<file path="src/rtl/btb_pkg.sv">
// Shared types and encodings for the BTB update path.
//   btb_upd_t     : one pending BTB write (pc, target, ins_type)
//   InsType*      : ins_type encodings, kept in step with the BTB itself
//   upd_needed()  : true when a resolved branch must be written back into the BTB
package btb_pkg;

  typedef struct packed {
    logic [31:0] pc;
    logic [31:0] target;
    logic [2:0]  ins_type;
  } btb_upd_t;

  localparam logic [2:0] InsTypeNone   = 3'b000;
  localparam logic [2:0] InsTypeBranch = 3'b001;
  localparam logic [2:0] InsTypeCall   = 3'b010;
  localparam logic [2:0] InsTypeReturn = 3'b011;

  // Only taken branches are written: the BTB has no invalidate path, so a
  // not-taken branch never needs an update even if the prediction was wrong.
  function automatic logic upd_needed(input logic        valid,
                                      input logic        taken,
                                      input logic [2:0]  pred_type,
                                      input logic [31:0] pred_target,
                                      input logic [2:0]  act_type,
                                      input logic [31:0] act_target);
    return valid & taken & ((pred_type != act_type) | (pred_target != act_target));
  endfunction

endpackage

</file>
<file path="src/rtl/btb_upd_fifo.sv">
// Pending-update FIFO: up to two pushes and one pop per cycle, plus an in-place
// overwrite of the current tail entry.
//   clk_i, reset_i : clock, synchronous active-high reset (clears pointers and count)
//   pop_i          : drop the head entry
//   push_cnt_i     : number of entries to append (0..2), push0_i is older than push1_i
//   merge_i        : overwrite the tail entry (before this cycle's pushes) with merge_data_i
//   head_o         : oldest entry
//   tail_pc_o      : pc of the newest entry
//   count_o        : occupancy 0..Depth
// The caller guarantees no overflow/underflow; merge is only issued when the tail
// entry is not being popped.
module btb_upd_fifo
  import btb_pkg::*;
#(
  parameter int unsigned Depth = 4
) (
  input  logic                     clk_i,
  input  logic                     reset_i,
  input  logic                     pop_i,
  input  logic [1:0]               push_cnt_i,
  input  btb_upd_t                 push0_i,
  input  btb_upd_t                 push1_i,
  input  logic                     merge_i,
  input  btb_upd_t                 merge_data_i,
  output btb_upd_t                 head_o,
  output logic [31:0]              tail_pc_o,
  output logic [$clog2(Depth):0]   count_o
);

  localparam int unsigned PtrW = $clog2(Depth);

  typedef logic [PtrW-1:0] ptr_t;
  typedef logic [PtrW:0]   cnt_t;

  btb_upd_t mem_q [Depth];
  ptr_t     rd_ptr_q, rd_ptr_d;
  ptr_t     wr_ptr_q, wr_ptr_d;
  cnt_t     count_q, count_d;
  ptr_t     tail_ptr;

  assign tail_ptr = wr_ptr_q - ptr_t'(1);

  always_comb begin
    rd_ptr_d = rd_ptr_q + ptr_t'(pop_i);
    wr_ptr_d = wr_ptr_q + ptr_t'(push_cnt_i);
    count_d  = count_q - cnt_t'(pop_i) + cnt_t'(push_cnt_i);
  end

  always_ff @(posedge clk_i) begin
    if (reset_i) begin
      rd_ptr_q <= '0;
      wr_ptr_q <= '0;
      count_q  <= '0;
    end else begin
      rd_ptr_q <= rd_ptr_d;
      wr_ptr_q <= wr_ptr_d;
      count_q  <= count_d;
    end
  end

  // Storage needs no reset: count_q alone decides which slots are live.
  always_ff @(posedge clk_i) begin
    if (merge_i) begin
      mem_q[tail_ptr] <= merge_data_i;
    end
    if (push_cnt_i != 2'd0) begin
      mem_q[wr_ptr_q] <= push0_i;
    end
    if (push_cnt_i == 2'd2) begin
      mem_q[wr_ptr_q + ptr_t'(1)] <= push1_i;
    end
  end

  assign head_o    = mem_q[rd_ptr_q];
  assign tail_pc_o = mem_q[tail_ptr].pc;
  assign count_o   = count_q;

endmodule

</file>
<file path="src/rtl/btb_update_gen.sv">
// BTB update producer. Qualifies resolved branches from the two EX lanes, buffers
// the ones needing a BTB write and issues one registered update per cycle.
//   clk, reset            : clock, synchronous active-high reset
//   ex_*_0 / ex_*_1       : resolved branch from lane 0 (older) and lane 1
//   branch_mistaken       : one-cycle write strobe to the BTB (no back-pressure)
//   ins_type_w, wrong_pc,
//   right_target          : update payload, held when branch_mistaken is low
//   drop_cnt              : saturating count of updates lost to FIFO overflow
module btb_update_gen
  import btb_pkg::*;
#(
  parameter int unsigned DEPTH = 4,
  parameter int unsigned CNTW  = 16
) (
  input  logic            clk,
  input  logic            reset,
  input  logic            ex_valid_0,
  input  logic [31:0]     ex_pc_0,
  input  logic [2:0]      ex_pred_type_0,
  input  logic [31:0]     ex_pred_target_0,
  input  logic            ex_taken_0,
  input  logic [31:0]     ex_target_0,
  input  logic [2:0]      ex_type_0,
  input  logic            ex_valid_1,
  input  logic [31:0]     ex_pc_1,
  input  logic [2:0]      ex_pred_type_1,
  input  logic [31:0]     ex_pred_target_1,
  input  logic            ex_taken_1,
  input  logic [31:0]     ex_target_1,
  input  logic [2:0]      ex_type_1,
  output logic            branch_mistaken,
  output logic [2:0]      ins_type_w,
  output logic [31:0]     wrong_pc,
  output logic [31:0]     right_target,
  output logic [CNTW-1:0] drop_cnt
);

  localparam int unsigned CntFW = $clog2(DEPTH) + 1;
  typedef logic [CntFW-1:0] fcnt_t;

  logic     q0, q1, l0_keep;
  btb_upd_t lane0_upd, lane1_upd;

  btb_upd_t    fifo_head;
  logic [31:0] fifo_tail_pc;
  fcnt_t       fifo_count;

  btb_upd_t nw_0, nw_1, out_upd, merge_upd;
  logic [1:0] n_new, push_cnt, drop_n;
  logic     out_vld, pop, merge;
  fcnt_t    remain, free;

  logic            bm_q;
  btb_upd_t        upd_q, upd_d;
  logic [CNTW-1:0] drop_cnt_q, drop_cnt_d;
  logic [CNTW:0]   drop_sum;

  assign q0 = upd_needed(ex_valid_0, ex_taken_0, ex_pred_type_0, ex_pred_target_0,
                         ex_type_0, ex_target_0);
  assign q1 = upd_needed(ex_valid_1, ex_taken_1, ex_pred_type_1, ex_pred_target_1,
                         ex_type_1, ex_target_1);
  // Same pc on both lanes: the younger resolution wins, the older is silently discarded.
  assign l0_keep = q0 & ~(q1 & (ex_pc_0 == ex_pc_1));

  assign lane0_upd = '{pc: ex_pc_0, target: ex_target_0, ins_type: ex_type_0};
  assign lane1_upd = '{pc: ex_pc_1, target: ex_target_1, ins_type: ex_type_1};

  always_comb begin
    nw_0      = lane0_upd;
    nw_1      = lane1_upd;
    n_new     = 2'd0;
    out_vld   = 1'b0;
    out_upd   = '0;
    pop       = 1'b0;
    merge     = 1'b0;
    merge_upd = '0;
    remain    = fifo_count;
    free      = '0;
    push_cnt  = 2'd0;
    drop_n    = 2'd0;

    // Compact the surviving lanes into nw_0 (older) / nw_1.
    if (l0_keep) begin
      n_new = q1 ? 2'd2 : 2'd1;
    end else if (q1) begin
      nw_0  = lane1_upd;
      n_new = 2'd1;
    end

    // Oldest candidate goes to the output register; lanes bypass an empty FIFO.
    if (fifo_count != '0) begin
      pop     = 1'b1;
      out_vld = 1'b1;
      out_upd = fifo_head;
      remain  = fifo_count - fcnt_t'(1);
    end else if (n_new != 2'd0) begin
      out_vld = 1'b1;
      out_upd = nw_0;
      nw_0    = nw_1;
      n_new   = n_new - 2'd1;
    end

    // Refresh a still-queued tail with the same pc instead of taking a new slot.
    if ((n_new != 2'd0) && (remain != '0) && (nw_0.pc == fifo_tail_pc)) begin
      merge     = 1'b1;
      merge_upd = nw_0;
      nw_0      = nw_1;
      n_new     = n_new - 2'd1;
    end

    // Whatever does not fit is dropped, newest first.
    free = fcnt_t'(DEPTH) - remain;
    if (fcnt_t'(n_new) <= free) begin
      push_cnt = n_new;
    end else begin
      push_cnt = free[1:0];
    end
    drop_n = n_new - push_cnt;
  end

  always_comb begin
    drop_sum   = {1'b0, drop_cnt_q} + {{(CNTW - 1){1'b0}}, drop_n};
    drop_cnt_d = drop_sum[CNTW] ? {CNTW{1'b1}} : drop_sum[CNTW-1:0];
    upd_d      = out_vld ? out_upd : upd_q;
  end

  always_ff @(posedge clk) begin
    if (reset) begin
      bm_q       <= 1'b0;
      upd_q      <= '0;
      drop_cnt_q <= '0;
    end else begin
      bm_q       <= out_vld;
      upd_q      <= upd_d;
      drop_cnt_q <= drop_cnt_d;
    end
  end

  btb_upd_fifo #(
    .Depth (DEPTH)
  ) u_fifo (
    .clk_i        (clk),
    .reset_i      (reset),
    .pop_i        (pop),
    .push_cnt_i   (push_cnt),
    .push0_i      (nw_0),
    .push1_i      (nw_1),
    .merge_i      (merge),
    .merge_data_i (merge_upd),
    .head_o       (fifo_head),
    .tail_pc_o    (fifo_tail_pc),
    .count_o      (fifo_count)
  );

  assign branch_mistaken = bm_q;
  assign ins_type_w      = upd_q.ins_type;
  assign wrong_pc        = upd_q.pc;
  assign right_target    = upd_q.target;
  assign drop_cnt        = drop_cnt_q;

endmodule

</file>
<file path="config.mk">
export PLATFORM = ihp-sg13g2
export DESIGN_NAME = btb_update_gen
export DESIGN_NICKNAME = d
export VERILOG_FILES = /design/src/rtl/btb_pkg.sv /design/src/rtl/btb_upd_fifo.sv /design/src/rtl/btb_update_gen.sv
export SDC_FILE = /design/constraint.sdc
export NUM_CORES = 1
export LEC_CHECK = 0
export BUFFER_PORTS_ARGS = -buffer_cell sg13g2_buf_2
export CORE_MARGIN = 24
export CORE_UTILIZATION = 55
export CTS_BUF_LIST = sg13g2_buf_4 sg13g2_buf_8
export CTS_CLUSTER_SIZE = 8
export DETAILED_ROUTE_END_ITERATION = 12
export PLACE_DENSITY = 0.85
export SYNTH_ARGS = -nofsm -noshare
export SYNTH_HDL_FRONTEND = slang
export SYNTH_SLANG_ARGS = --single-unit
</file>
<file path="constraint.sdc">
create_clock -name clk -period 4.15 [get_ports clk]
set_input_delay 0.83 -clock clk [delete_from_list [all_inputs] [get_ports clk]]
set_output_delay 0.83 -clock clk [all_outputs]
set_load 0.005 [all_outputs]
</file>
== Word level (Yosys, flattened, before mapping) ==
Memories as Yosys holds them, arrays and structs flattened. A register that Yosys moved wholly into a read port is not among the register bits.
Cells that the tools add are included.

* Register bits after elaboration: 91
* Bits in writable memories: 268
* Input bits: 210
* Output and inout bits: 84
* Word-level logic and storage cells: 77
* Memories: 1

* Add/subtract/negate cells: 12
* Order comparisons: 1
* Eq/ne operators: 7
* Muxes and demuxes: 31
* Bitwise operators: 9
* Reduce and logical (&&, ||, !) cells: 8

{| class="wikitable"
|+ Memories
! memory !! words !! bits a word !! read ports !! clocked after memory_dff !! write ports !! line !! text
|-
| u_fifo.mem_q || 4 || 67 || 2 || 1 || 2 || btb_upd_fifo.sv:35 || <nowiki>btb_upd_t mem_q [Depth];</nowiki>
|}

{| class="wikitable"
|+ Operator list
! operator !! count
|-
| $mux 67 || 9
|-
| $reduce_or 67->1 || 1
|-
| $eq 32x32->1 || 2
|-
| $ne 32x32->1 || 2
|-
| $add 16x2->17 || 1
|-
| $mux 16 || 1
|-
| $mux 2 || 8
|-
| $mux 1 || 12
|-
| $and 1x1->1 || 6
|-
| $ne 3x3->1 || 2
|-
| $reduce_bool 2->1 || 3
|-
| $reduce_bool 3->1 || 2
|-
| $sub 2x1->2 const B || 3
|-
| $add 3x2->3 || 1
|-
| $le 2x3->1 || 1
|-
| $mux 3 || 1
|-
| $sub 3x1->3 || 1
|-
| $sub 3x1->3 const B || 1
|-
| $sub 3x3->3 const A || 1
|-
| $add 2x1->2 || 1
|-
| $add 2x1->2 const B || 1
|-
| $add 2x2->2 || 1
|-
| $eq 2x2->1 const B || 1
|-
| $logic_and 1x1->1 || 2
|-
| 3 further kinds || 4
|}

== Depth between registers and ports, before layout ==
* Word-level depth: 21
* Mapped depth: 21
* Mapped depth without buffers: 12

== Hierarchy ==
Synthesis repeated with hierarchy kept, for this count alone.

* Cells, all modules: 3668
* Area total of the unflattened synthesis: 54179.4 µm²

{| class="wikitable"
|+ By module, submodules not included
! module !! times used !! cells an instance !! area each (µm²)
|-
| btb_upd_fifo || 1 || 2360 || 36985.1
|-
| btb_update_gen || 1 || 1308 || 17194.4
|}

== Worst setup path before layout ==
OpenSTA, ideal clock, no wires.

* Path kind: input-to-reg
* From: input port ex_target_0[2]
* To: register drop_cnt_q[10], in the netlist drop_cnt[10]
* Setup time: 0.128 ns
* Arrival time: 3.272 ns
* Required time: 4.022 ns
* Path slack: 0.750 ns
* Stages: 19
* Cell sequence: xor2_1 nor4_1 nand4_1 or4_1 buf_4 a221oi_1 buf_8 mux2_1 or4_1 buf_2 or3_1 buf_2 buf_2 or4_1 buf_4 a21oi_2 nand3b_1 buf_4 o21ai_1

* Longest elaborated chain between the ends: 17
* Elaborated cells on any way between the ends: 23

{| class="wikitable"
|+ RTL lines
! element !! line !! text
|-
| start, declared || btb_update_gen.sv:22 || <nowiki>input logic [31:0] ex_target_0,</nowiki>
|-
| $ne 32x32->1 (*) || btb_pkg.sv:26 || <nowiki>return valid & taken & ((pred_type != act_type) | (pred_target != act_target));</nowiki>
|-
| $or 1x1->1 (*) || btb_pkg.sv:26 ||
|-
| $and 1x1->1 (*) || btb_pkg.sv:26 ||
|-
| $and 1x1->1 (*) || btb_update_gen.sv:63 || <nowiki>assign l0_keep = q0 & ~(q1 & (ex_pc_0 == ex_pc_1));</nowiki>
|-
| parallel branches: the longest is 7 deep, another holds $sub 2x1->2 || -- ||
|-
| $mux 2 (*) || btb_update_gen.sv:104 || <nowiki>if ((n_new != 2'd0) && (remain != '0) && (nw_0.pc == fifo_tail_pc)) begin</nowiki>
|-
| $le 2x3->1 || btb_update_gen.sv:113 || <nowiki>if (fcnt_t'(n_new) <= free) begin</nowiki>
|-
| $mux 2 || btb_update_gen.sv:113 ||
|-
| $sub 2x2->2 (*) || btb_update_gen.sv:118 || <nowiki>drop_n = n_new - push_cnt;</nowiki>
|-
| $add 16x2->17 (*) || btb_update_gen.sv:122 || <nowiki>drop_sum = {1'b0, drop_cnt_q} + {{(CNTW - 1){1'b0}}, drop_n};</nowiki>
|-
| $mux 16 (*) || btb_update_gen.sv:123 || <nowiki>drop_cnt_d = drop_sum[CNTW] ? {CNTW{1'b1}} : drop_sum[CNTW-1:0];</nowiki>
|-
| end signal, assigned || btb_update_gen.sv:135 || <nowiki>drop_cnt_q <= drop_cnt_d;</nowiki>
|-
| end, declared || btb_update_gen.sv:55 || <nowiki>logic [CNTW-1:0] drop_cnt_q, drop_cnt_d;</nowiki>
|}

Every way passes the cells marked *.
A chain may end at the register's enable or synchronous reset.

==> results by group <==
Status
  – Outcome: finished clean

Floorplan
  – Core area: 0.0862 sq mm
  – Die Span X: approximately 340 microns
  – Tapcells: 0
  – Die ar.: 0.118 sq mm
  – # IOs: between 200 and 300
  – Initial Utilization: 56.0%
  – DIE HEIGHT: around 340 microns
  – FP Rows: 77

Drt
  – DR pass1 iterations: 5
  – DR WL Metal4: 13.7 mm
  – DRT iter0 DRCs: 2478
  – Final wirelength: 135 mm
  – Metal3 wire length: ~60 mm
  – Drc violations: 0
  – Vias: 26.6k
  – Vias per cell: 6.87
  – Wl on Metal2: between 60 and 70 mm
  – WL/cell: 34.8 microns
  – Antenna-violating nets left: 0

CTS
  – Hold-fix buffers at CTS: 0
  – Post-CTS repair timing setup buffer count: 0
  – Clock Pin Slew Worst Setup and Hold Paths: ~0.040 ns
  – Longest Clk Path Bufs: 3
  – H-tree Lvls: 3
  – CTS tree: done
  – Num Clock Sinks: ~360
  – Clock latency at the later pin of the worst-skew pair: 0.33 ns
  – CTS buffer count: between 50 and 60
  – Clk root buf: buf_8

Power
  – Pwr per Cell Area: 155 mW/mm^2
  – Static leakage power: between 2 and 2.5 uW
  – Worst IR drop on VDD: approximately 4500 uV

STA
  – Final slew viol count: 0
  – Worst Skew: between 0.015 and 0.02 ns
  – Fin crit share: between 90% and 100%
  – Headroom to the max-slew limit: around 81%
  – Least-Margin Pin Slew: between 0.4 and 0.5 ns
  – FMAX: between 200 and 300 MHz
  – Setup TNS: 0 ns
  – Final setup vio count: 0
  – Final hold vios: 0
  – Max-fanout violation count: 0
  – Crit path time final: approximately 4.0 ns
  – Setup ws final: between 0.15 and 0.2 ns
  – RSZ-0062 raised after global routing: false

Finish
  – Finished Layout Cells: approximately 3.9k
  – Footprint of the multi-input gates: 0.0264 sq mm
  – Register area: around 0.018 sq mm
  – Proportion of layout cells with a drive suffix above 1: a little over an eighth
  – ANT cells: 0
  – Most frequent cells in the layout: dfrbpq_1 (359), tiehi (359), buf_2 (355)
  – Synthesis-to-layout area growth: 14.5%
  – Design area: 0.0553 sq mm
  – Fill cell count: ~4.4k
  – NumNets Final: a little over 4k

Setup path
  – CP Launch Point: ex_target_0[7]
  – Critical Path RT: about 4.3 ns
  – CP Max Fanout: 8
  – Crit Reg-Reg Endpoint: u_fifo.mem_q[1][29]$_DFFE_PP_
  – CP endpoint kind: register
  – CP arrival: 4.16 ns
  – Critical path class: primary input to register
  – Setup slack, reg-to-reg: around 0.44 ns
  – Crit path to: u_fifo.mem_q[1][61]$_DFFE_PP_
  – CP Launch Type: primary input
  – Reg2reg start: u_fifo.wr_ptr_q[0]$_SDFF_PP0_
  – Worst Reg-to-Reg Cells: 18

Job
  – MaxCap Viol Count: 0

Synthesis
  – Cell count after synthesis: between 3k and 4k
  – Syn_area_per_cell: 15.4 sq um
  – Most common flop cell mapped by yosys: dfrbpq_1
  – Post-synthesis register bit count: around 360
  – Synth unique cells: 36
  – Post-synthesis sequential area ratio: around 36%
  – Ys Warns: 1
  – Mapped cell area: slightly below 0.05 sq mm

Global route
  – First-pass GRT wire length: about 200 mm
  – Pin count of the biggest net entering global routing: 9
  – Grt total ovfl: 0
  – Initial antenna violation count: 0
  – Total GRT Usage: between 10 and 15%
  – Via count of the first global-routing pass: ~25k

Worst hold path
  – Hold Path Origin: u_fifo.mem_q[1][26]$_DFFE_PP_
  – Hold crit path type: register to register

Placement
  – Dpl ws: -0.231 ns
  – Post-DP HPWL: roughly 110 mm
  – Final RePlAce weighted congestion: 0.630
  – PortBufs: around 300
  – Placed Area: about 0.054 sq mm
  – Cells after DPL: approximately 3.8k
metrics by stage:
step	utilization [%]	power, uW	hold slack [ns]
3_3_place_gp	62.6	6580	0.272
5_1_grt	64.1	8770	0.298
2_1_floorplan	-	6170	0.262
4_1_cts	64.1	8490	0.285
3_5_place_dp	62.6	6620	0.275
6_report	64.1	8550	0.286
layout make-up:
class                   count  area share (%)
repair buffers            736            12.3
clock buffers              57            2.43
inverters                 110            1.08
flip-flops and latches    359            31.8
multi-input cells        2248            47.7
clock inverters             1         0.00985
tie cells                 359            4.71
synthesized netlist by cell type, types with 13 or more instances:
master | instances | area share [%]
a21oi_1 | 132 | 2.5
a22oi_1 | 180 | 4.0
and2_1 | 52 | 0.98
and4_1 | 13 | 0.39
buf_1 | 240 | 3.6
buf_2 | 128 | 2.4
buf_4 | 40 | 1.2
dfrbpq_1 | 359 | 36
inv_1 | 110 | 1.2
mux2_1 | 210 | 7.9
mux4_1 | 97 | 7.7
nand2_1 | 153 | 2.3
nand2b_1 | 33 | 0.62
nand3_1 | 165 | 3.1
nand3b_1 | 75 | 2.0
nand4_1 | 27 | 0.61
nor2_1 | 270 | 4.1
nor2b_1 | 81 | 1.5
nor3_1 | 131 | 2.5
nor3_2 | 30 | 1.0
nor4_1 | 107 | 2.4
o21ai_1 | 248 | 4.7
or2_1 | 74 | 1.4
xnor2_1 | 24 | 0.72
xor2_1 | 104 | 3.1
cells by family (layout without fill, tap and decap cells):
logic type | Yosys count | count (layout) | share of synthesized area, %
multiplexers | 307 | 307 | 15.6
other | 1 | 359 | 0.0150
flip-flops | 359 | 359 | 36.4
AO/OA/AOI/OAI | 577 | 577 | 11.7
AND/OR/NAND/NOR | 1236 | 1236 | 23.5
XOR/XNOR | 128 | 128 | 3.85
buffers and inverters | 527 | 904 | 8.95
routing by layer:
metal   vias to the layer above  GRT usage, %  part of all wire, %
Metal4                       61          1.54                   10
Metal1                    12500             -                    -
Metal3                     1715          22.5                   44
Metal5                        -         0.194                 0.59
Metal2                    12300          34.6                   45
critical path: stages:
cell and delay (ns):
buf_2 0.10, xor2_1 0.12, nor4_1 0.41, nand4_1 0.28
buf_1 0.13, nor4_1 0.30, nor2_1 0.22, buf_1 0.15
nor3_1 0.21, a221oi_1 0.11, and4_1 0.17, buf_1 0.13
a21o_1 0.13, a221oi_1 0.29, buf_2 0.23, buf_4 0.18
a22oi_1 0.10, o21ai_1 0.07
flip-flops by register name, indices dropped and copies added, names as in the netlist:
signal	cells
drop_cnt	16
u_fifo.wr_ptr_q	2
right_target	32
u_fifo.count_o	3
wrong_pc	32
ins_type_w	3
u_fifo.mem_q	268
u_fifo.rd_ptr_q	2
branch_mistaken	1
worst min-delay path by stage:
stage                                     to  slack [ns]  depth (start not counted)
2_1_floorplan   u_fifo.mem_q[1][0]$_DFFE_PP_        0.26                          2
3_3_place_gp    u_fifo.mem_q[1][5]$_DFFE_PP_        0.27                          2
3_5_place_dp   u_fifo.mem_q[1][26]$_DFFE_PP_        0.28                          2
4_1_cts        u_fifo.mem_q[1][26]$_DFFE_PP_        0.28                          2
5_1_grt        u_fifo.mem_q[1][28]$_DFFE_PP_        0.30                          2
6_report       u_fifo.mem_q[1][26]$_DFFE_PP_        0.29                          2
what timing repair did:
action                                 4_1_cts  5_1_grt
setup endpoints to repair                    0      193
endpoints found under the hold margin        0        0
gates resized for setup                      0        1
power breakdown:
part | internal, uW | total [uW] | switching, uW
clock | 1010 | 1930 | 915
sequential | 5110 | 5260 | 145
combinational | 655 | 1360 | 704
(Power assumes the default switching activity.)
